`config.mk`:
```
export PLATFORM = asap7
export DESIGN_NAME = serial_comparator
export DESIGN_NICKNAME = d
export VERILOG_FILES = /design/src/rtl/serial_comparator.sv
export SDC_FILE = /design/constraint.sdc
export NUM_CORES = 1
export LEC_CHECK = 0
export BUFFER_PORTS_ARGS = -buffer_cell BUFx2_ASAP7_75t_R
export CORE_MARGIN = 0.5
export CORE_UTILIZATION = 63
export CORNER = TC
export CTS_BUF_LIST = BUFx4_ASAP7_75t_R BUFx8_ASAP7_75t_R
export CTS_CLUSTER_DIAMETER = 8
export CTS_CLUSTER_SIZE = 28
export DETAILED_ROUTE_END_ITERATION = 12
export PLACE_DENSITY_LB_ADDON = 0.3
export SKIP_LAST_GASP = 1
export SYNTH_ARGS = -nofsm -noshare
export SYNTH_HDL_FRONTEND = slang
export SYNTH_SLANG_ARGS = --single-unit
```
`constraint.sdc`:
```
# times in ps, capacitances in fF
create_clock -name clk -period 410 [get_ports clk]
set_input_delay 41 -clock clk [delete_from_list [all_inputs] [get_ports clk]]
set_output_delay 41 -clock clk [all_outputs]
set_load 10 [all_outputs]
```
`src/rtl/serial_comparator.sv`:
```
// serial_comparator: MSB-first digit-serial magnitude compare with
// start/busy/done handshake, unsigned or two's-complement operands.
module serial_comparator #(
    parameter int WIDTH      = 8,
    parameter int DIGIT      = 1,
    parameter int EARLY_EXIT = 1
) (
    input  logic                          clk,
    input  logic                          rst,
    input  logic                          start,
    input  logic [WIDTH-1:0]              A,
    input  logic [WIDTH-1:0]              B,
    input  logic                          is_signed,
    output logic                          busy,
    output logic                          done,
    output logic                          f1,
    output logic                          f2,
    output logic                          f3,
    output logic [$clog2(WIDTH/DIGIT):0]  cycles
);

    localparam int N  = WIDTH / DIGIT;
    localparam int CW = $clog2(N) + 1;

    typedef enum logic {IDLE, CMP} state_t;

    state_t           state;
    logic [WIDTH-1:0] a_r;
    logic [WIDTH-1:0] b_r;
    logic [CW-1:0]    cnt;
    logic             rec;
    logic             gt_r;
    logic             lt_r;

    logic [DIGIT-1:0] da;
    logic [DIGIT-1:0] db;
    logic             diff;
    logic             nrec;
    logic             ngt;
    logic             nlt;
    logic             last;
    logic [CW-1:0]    cnt_nx;
    logic [WIDTH-1:0] msb;

    // operands shift left each cycle so the live digit is always on top
    always_comb begin
        msb    = {is_signed, {(WIDTH-1){1'b0}}};
        da     = a_r[WIDTH-1 -: DIGIT];
        db     = b_r[WIDTH-1 -: DIGIT];
        diff   = (da != db);
        nrec   = rec | diff;
        ngt    = rec ? gt_r : (diff & (da > db));
        nlt    = rec ? lt_r : (diff & (da < db));
        cnt_nx = cnt + CW'(1);
        last   = ((EARLY_EXIT != 0) && diff) || (cnt == CW'(N - 1));
    end

    always_ff @(posedge clk or posedge rst) begin
        if (rst) begin
            state  <= IDLE;
            a_r    <= '0;
            b_r    <= '0;
            cnt    <= '0;
            rec    <= 1'b0;
            gt_r   <= 1'b0;
            lt_r   <= 1'b0;
            busy   <= 1'b0;
            done   <= 1'b0;
            f1     <= 1'b0;
            f2     <= 1'b0;
            f3     <= 1'b0;
            cycles <= '0;
        end else begin
            done <= 1'b0;
            unique case (state)
                IDLE: begin
                    if (start) begin
                        a_r   <= A ^ msb;
                        b_r   <= B ^ msb;
                        cnt   <= '0;
                        rec   <= 1'b0;
                        gt_r  <= 1'b0;
                        lt_r  <= 1'b0;
                        busy  <= 1'b1;
                        state <= CMP;
                    end
                end
                CMP: begin
                    a_r  <= a_r << DIGIT;
                    b_r  <= b_r << DIGIT;
                    cnt  <= cnt_nx;
                    rec  <= nrec;
                    gt_r <= ngt;
                    lt_r <= nlt;
                    if (last) begin
                        f1     <= ngt;
                        f2     <= ~nrec;
                        f3     <= nlt;
                        cycles <= cnt_nx;
                        done   <= 1'b1;
                        busy   <= 1'b0;
                        state  <= IDLE;
                    end
                end
                default: state <= IDLE;
            endcase
        end
    end

endmodule

```
==> results of run 1 <==
[layout make-up]
cell class                      instances  area (µm²)
Multi-Input combinational cell         93       9.973
Tap cell                               44       1.283
Clock inverter                          2      0.1166
Fill cell                             167       7.115
Clock buffer                            6      0.6124
Tie cell                               33       1.443
Timing Repair Buffer                   30       2.216
Inverter                               20      0.9769
Sequential cell                        33       12.51
[worst reg2reg max path: stages, from the launching register on]
cell	delay, ps
DFFASRHQNx1	81
OR3x1	46
OR3x2	47
AND2x4	30
INVx8	11
OA21x2	21
[logic make-up (layout without fill, tap and decap cells)]
group / after synthesis / in the layout
buf+inv: 29 / 58
flops: 33 / 33
compound gates: 55 / 55
xor+xnor: 5 / 5
simple gates: 33 / 33
other cells: 1 / 33
[synth_stat cells]
| cell | instances | area (µm²) |
|---|---|---|
| AND2x2 | 3 | 0.2624 |
| AND2x4 | 1 | 0.1458 |
| AND3x1 | 4 | 0.3499 |
| AO21x1 | 7 | 0.6124 |
| AO21x2 | 2 | 0.2041 |
| AO221x2 | 2 | 0.3208 |
| AO32x1 | 1 | 0.1166 |
| AOI21x1 | 13 | 1.516 |
| AOI22x1 | 1 | 0.1458 |
| BUFx2 | 8 | 0.5832 |
| BUFx3 | 1 | 0.08748 |
| DFFASRHQNx1 | 33 | 12.51 |
| INVx1 | 19 | 0.8311 |
| INVx8 | 1 | 0.1458 |
| NAND2x1 | 17 | 1.487 |
| NOR2x1 | 4 | 0.3499 |
| OA211x2 | 16 | 1.866 |
| OA21x2 | 8 | 0.8165 |
| OAI21x1 | 5 | 0.5832 |
| OR2x4 | 1 | 0.1166 |
| OR3x1 | 2 | 0.1750 |
| OR3x2 | 1 | 0.1021 |
| TIEHIx1 | 1 | 0.04374 |
| XNOR2x2 | 4 | 0.6415 |
| XOR2x2 | 1 | 0.1604 |
[sequential cells by signal, summed over array words and instances, names as in the netlist]
signal,count
a_r,8
b_r,8
busy,1
cnt,4
cycles,4
done,1
f1,1
f2,1
f3,1
gt_r,1
lt_r,1
rec,1
state,1
[worst max-delay path by stage]
stage / startpoint / slack [ps] / cells past startpoint / end
2_1_floorplan: cnt[0]$_DFFE_PP0P_ / 173 / 5 / cycles[1]$_DFFE_PP0P_
3_3_place_gp: cnt[0]$_DFFE_PP0P_ / 168 / 5 / f1$_DFFE_PP0P_
3_5_place_dp: cnt[0]$_DFFE_PP0P_ / 161 / 5 / f1$_DFFE_PP0P_
4_1_cts: cnt[0]$_DFFE_PP0P_ / 158 / 5 / f1$_DFFE_PP0P_
5_1_grt: cnt[0]$_DFFE_PP0P_ / 151 / 5 / f1$_DFFE_PP0P_
6_report: cnt[0]$_DFFE_PP0P_ / 157 / 5 / f1$_DFFE_PP0P_
[per-stage QoR]
step                      setup slack [ps]  power [mW]  utilization [%]  hold WS, ps
after floorplan                      172.6      0.4530                -        54.12
after global placement               167.6      0.4832            78.36        54.42
after detailed placement             161.3      0.4900            78.36        55.94
after CTS                            157.7      0.5476            80.37        16.08
after global routing                 151.4      0.5639            80.37        13.80
final                                157.1      0.5467            80.37        17.22
[routing by layer]
metal / up-vias / part of all wire [%]
M7: - / 0
M6: 0 / 0
M5: 0 / 2.8
M4: 24 / 7.2
M3: 92 / 55
M2: 883 / 34
M1: 609 / -
[power breakdown]
part | leakage, nW | internal (mW) | switching, mW
Clock | 0.819 | 0.0275 | 0.0312
Combinational | 10.9 | 0.125 | 0.155
Sequential | 5.80 | 0.166 | 0.0418
==> out/metrics.cfg, run 1 <==
[run_status]
status=completed

[sta]
period_needed_ps=252.9
worst_pin_slew_ps=272.7
setup_violations=0
skew_ps=3.261
period_share_pct=61.69
drv_slew=0
clock.fmax_mhz=3953
maxSlewHeadroom_pct=14.79
rsz0062_at_grt=false
fin_tns_setup_ps=0
hold_viol=0

[cts]
postCtsSetupRepairBufs=0
clock_path_buffers=2
ctsHtreeMaxLevel=2
cts_made_buffers=5
clk_pin_slew_ps=20
cts-root-buf=BUFx4
post_cts_resized=0
cts-hold-fix-buffers=0
cts_tree=built
clkLatencyLatePin_ps=54
clock_sinks=33

[grt]
track_usage_pct=10.44
grt_pass1_wl_um=663
grt_max_degree=36
top_usage_layer=M2
grt-ovfl-total=0
use_m2_pct=22.28
grt_pass1_vias=1558
gr-usage-m3_pct=22.22
use_m4_pct=3.234

[synth]
synth_comb_area_leader=compound AO/OA/AOI/OAI gates
synth_compound_area_share_pct=25.57
syn_avg_cell_area_um2=0.1550
synth_area_um2=24.17
synth-seq-cells=33
synthSimpleGateAreaFrac_pct=12.36
synth_warnings=1
seq_area_frac_synth_pct=51.75
synth_xor_area_share_pct=3.317
yosys.area_share.adder_pct=0
ys_types=25
syn_inst=156

[die]
die_x_um=7.194
fp.dieH_um=7.194
fp.dieArea_um2=51.75
core_area_um2=36.25
initial_core_util_pct=66.69
ios=29
rows=22

[min_path]
hp-start=B[0]
holdPathStages=2
holdPathEnd=b_r[0]$_DFFE_PP0P_
min_path_type=primary input to flip-flop

[finish]
mostFrequentLayoutCells=33 x DFFASRHQNx1, 33 x TIEHIx1, 28 x BUFx2
finalNonFillerCells=261
nets=236
drive_gt1_share_pct=35.94
post-route-cell-area_um2=29.13
antenna_cells=0
syn_to_final_growth_pct=20.50

[worst_setup_path]
crit_path_max_fanout=7
timing.rr.end=f1$_DFFE_PP0P_
cp_slowest_cell=DFFASRHQNx1
arrival_ps=290
crit_family=simple AND/OR/NAND/NOR gates
slowest_delay_ps=81
start_kind=flip-flop
critical_path_buf_inv_count=1
path_class=flip-flop to flip-flop
timing.rr.start=cnt[0]$_DFFE_PP0P_
r2r_cells=5
path_cells=OR3x1 -> OR3x2 -> AND2x4 -> INVx8 -> OA21x2
rrSetupSlack_ps=157
crit_required_ps=447
crit_path_end_kind=flip-flop

[route]
vias_per_cell=6.161
final_antenna_net_count=0
avgRoutedWirePerCell_um=1.494
drt-initial-drc-count=69
drc=0
dr_wl_m3_um=215
routed-wl-m4_um=28
wl_um=390
drtPass1Iterations=2
wl_m2_um=134
vias=1608

[placed_design]
portBuffers=28
dp_cells=253
hpwl_um=280.8
gp_congestion=0.5203
postPlaceCellArea_um2=28.40

[job]
drv_cap=0

[power_and_ir_drop]
leakagePower_nw=17.55
p_per_area_mw_per_mm2=18770
ir_worst_vdd_uv=5127

(Power assumes the default switching activity.)
==> inputs of run 2 (changes only) <==
- CORE_UTILIZATION: 63 -> 53
- clock period: 410 -> 210 ps (I/O delays scaled with it)
==> out/metrics.cfg, run 2 (synthesis results as in run 1) <==
[grt]
grt_pass1_wl_um=701
grt_max_degree=34
grt_pass1_vias=1681
track_usage_pct=9.314
grt-ovfl-total=0

[sta]
period_needed_ps=218.3
maxSlewHeadroom_pct=68.87
fin_tns_setup_ps=-41.20
drv_slew=0
hold_viol=2
post-route-worst-setup-slack_ps=-8.289
period_share_pct=103.9
worst_pin_slew_ps=99.60
hold-worst-slack_ps=-0.4252
rsz0062_at_grt=true
skew_ps=2.580
clock.fmax_mhz=4581
setup_violations=6

[die]
ios=29
rows=24
die_x_um=7.753
fp.dieArea_um2=60.11
initial_core_util_pct=55.71
fp.dieH_um=7.753
core_area_um2=43.39

[route]
vias_per_cell=6.067
final_antenna_net_count=0
avgRoutedWirePerCell_um=1.438
drtPass1Iterations=2
wl_m2_um=154
wl_um=407
vias=1717
routed-wl-m4_um=33
drc=0
dr_wl_m3_um=204
drt-initial-drc-count=50

[power_and_ir_drop]
p_per_area_mw_per_mm2=36710
leakagePower_nw=20.26
total_power_mw=1.144
ir_worst_vdd_uv=7743

[cts]
clock_sinks=33
clock_path_buffers=2
clk_pin_slew_ps=20
ctsHtreeMaxLevel=2
cts_tree=built
cts-root-buf=BUFx4
cts_made_buffers=5
clkLatencyLatePin_ps=54

[finish]
mostFrequentLayoutCells=33 x DFFASRHQNx1, 33 x TIEHIx1, 30 x BUFx2
finalNonFillerCells=283
drive_gt1_share_pct=40.85
syn_to_final_growth_pct=28.95
antenna_cells=0
largest_registers=a_r: 8 flops, b_r: 8 flops
fillCellCount=231
nets=254

[worst_setup_path]
crit_path_end_kind=flip-flop
arrival_ps=255
start_kind=flip-flop
crit_path_max_fanout=7
path_class=flip-flop to flip-flop
crit_required_ps=247

[run_status]
status=finished, violations left
violations=hold timing, setup timing

[placed_design]
gp_congestion=0.5023
dp_cells=271
hpwl_um=298.6
portBuffers=28

[job]
drv_cap=0

[min_path]
min_path_type=primary input to async pin

## run 2: cell count changes in the layout (fill, tap and decap cells not counted)
cell	before	now
BUFx2	28	30
OR2x4	1	0
BUFx4	6	8
INVx2	2	0
OR2x6	0	1
BUFx6f	0	4
BUFx3	2	14
## run 2: what timing repair did
action / in CTS / in global routing
hold endpoints to repair: 2 / 0
resized for setup: 1 / 0
pin swaps: 2 / 2
hold buffers: 2 / 0
setup buffers: 1 / 1
endpoints found under the setup margin: 5 / 6
## run 2: cell type report
class | count | area (µm²) | share of cell area, %
sequential | 33 | 12.51 | 40.13
multi-input combinational | 93 | 10.03 | 32.18
inverter | 20 | 0.9769 | 3.134
tie | 33 | 1.443 | 4.631
tap | 48 | 1.400 | 4.490
timing repair buffer | 48 | 3.995 | 12.82
clock buffer | 8 | 0.8165 | 2.619
## run 2: metrics by stage
stage	hold WS [ps]	instance area, µm²	utilization, %	worst slack, ps
2_1_floorplan	39.64	25.57	-	-27.21
3_3_place_gp	54.59	29.98	69.09	-2.498
3_5_place_dp	55.30	29.98	69.09	-5.667
4_1_cts	1.363	31.08	71.64	-6.926
5_1_grt	1.932	31.17	71.84	-12.65
6_report	-0.4252	31.17	71.84	-8.289
## run 2: final timing paths
check,slack (ps),depth (start not counted),from,to
min in group clk,6,4,A[1],a_r[1]$_DFFE_PP0P_
max reg2reg,-8,5,cnt[0]$_DFFE_PP0P_,cycles[1]$_DFFE_PP0P_
min,-0.4,3,rst,b_r[0]$_DFFE_PP0P_
min reg2reg,54,1,a_r[2]$_DFFE_PP0P_,a_r[3]$_DFFE_PP0P_
max,-8,5,cnt[0]$_DFFE_PP0P_,cycles[1]$_DFFE_PP0P_
max in group asynchronous,181,3,rst,f2$_DFFE_PP0P_
## run 2: critical path, stage by stage (launching register included)
cell and delay (ps):
DFFASRHQNx1 62, OR3x1 36, OR3x2 43, AND2x4 29
INVx8 10, OA21x2 20
## run 2: power by group
group	leakage, nW	internal, mW	switching [mW]	total (mW)
clock	0.955	0.0680	0.0575	0.126
sequential	5.80	0.325	0.0660	0.391
combinational	13.5	0.299	0.329	0.628
## run 2: metal layers
metal  track usage (%)  share of wire, %  up-vias
M3               18.68                50       99
M1                   -                 -      645
M7                   0                 0        -
M2               21.19                38      952
M5               3.118               3.7        0
M6                   0                 0        0
M4               2.760               8.1       21
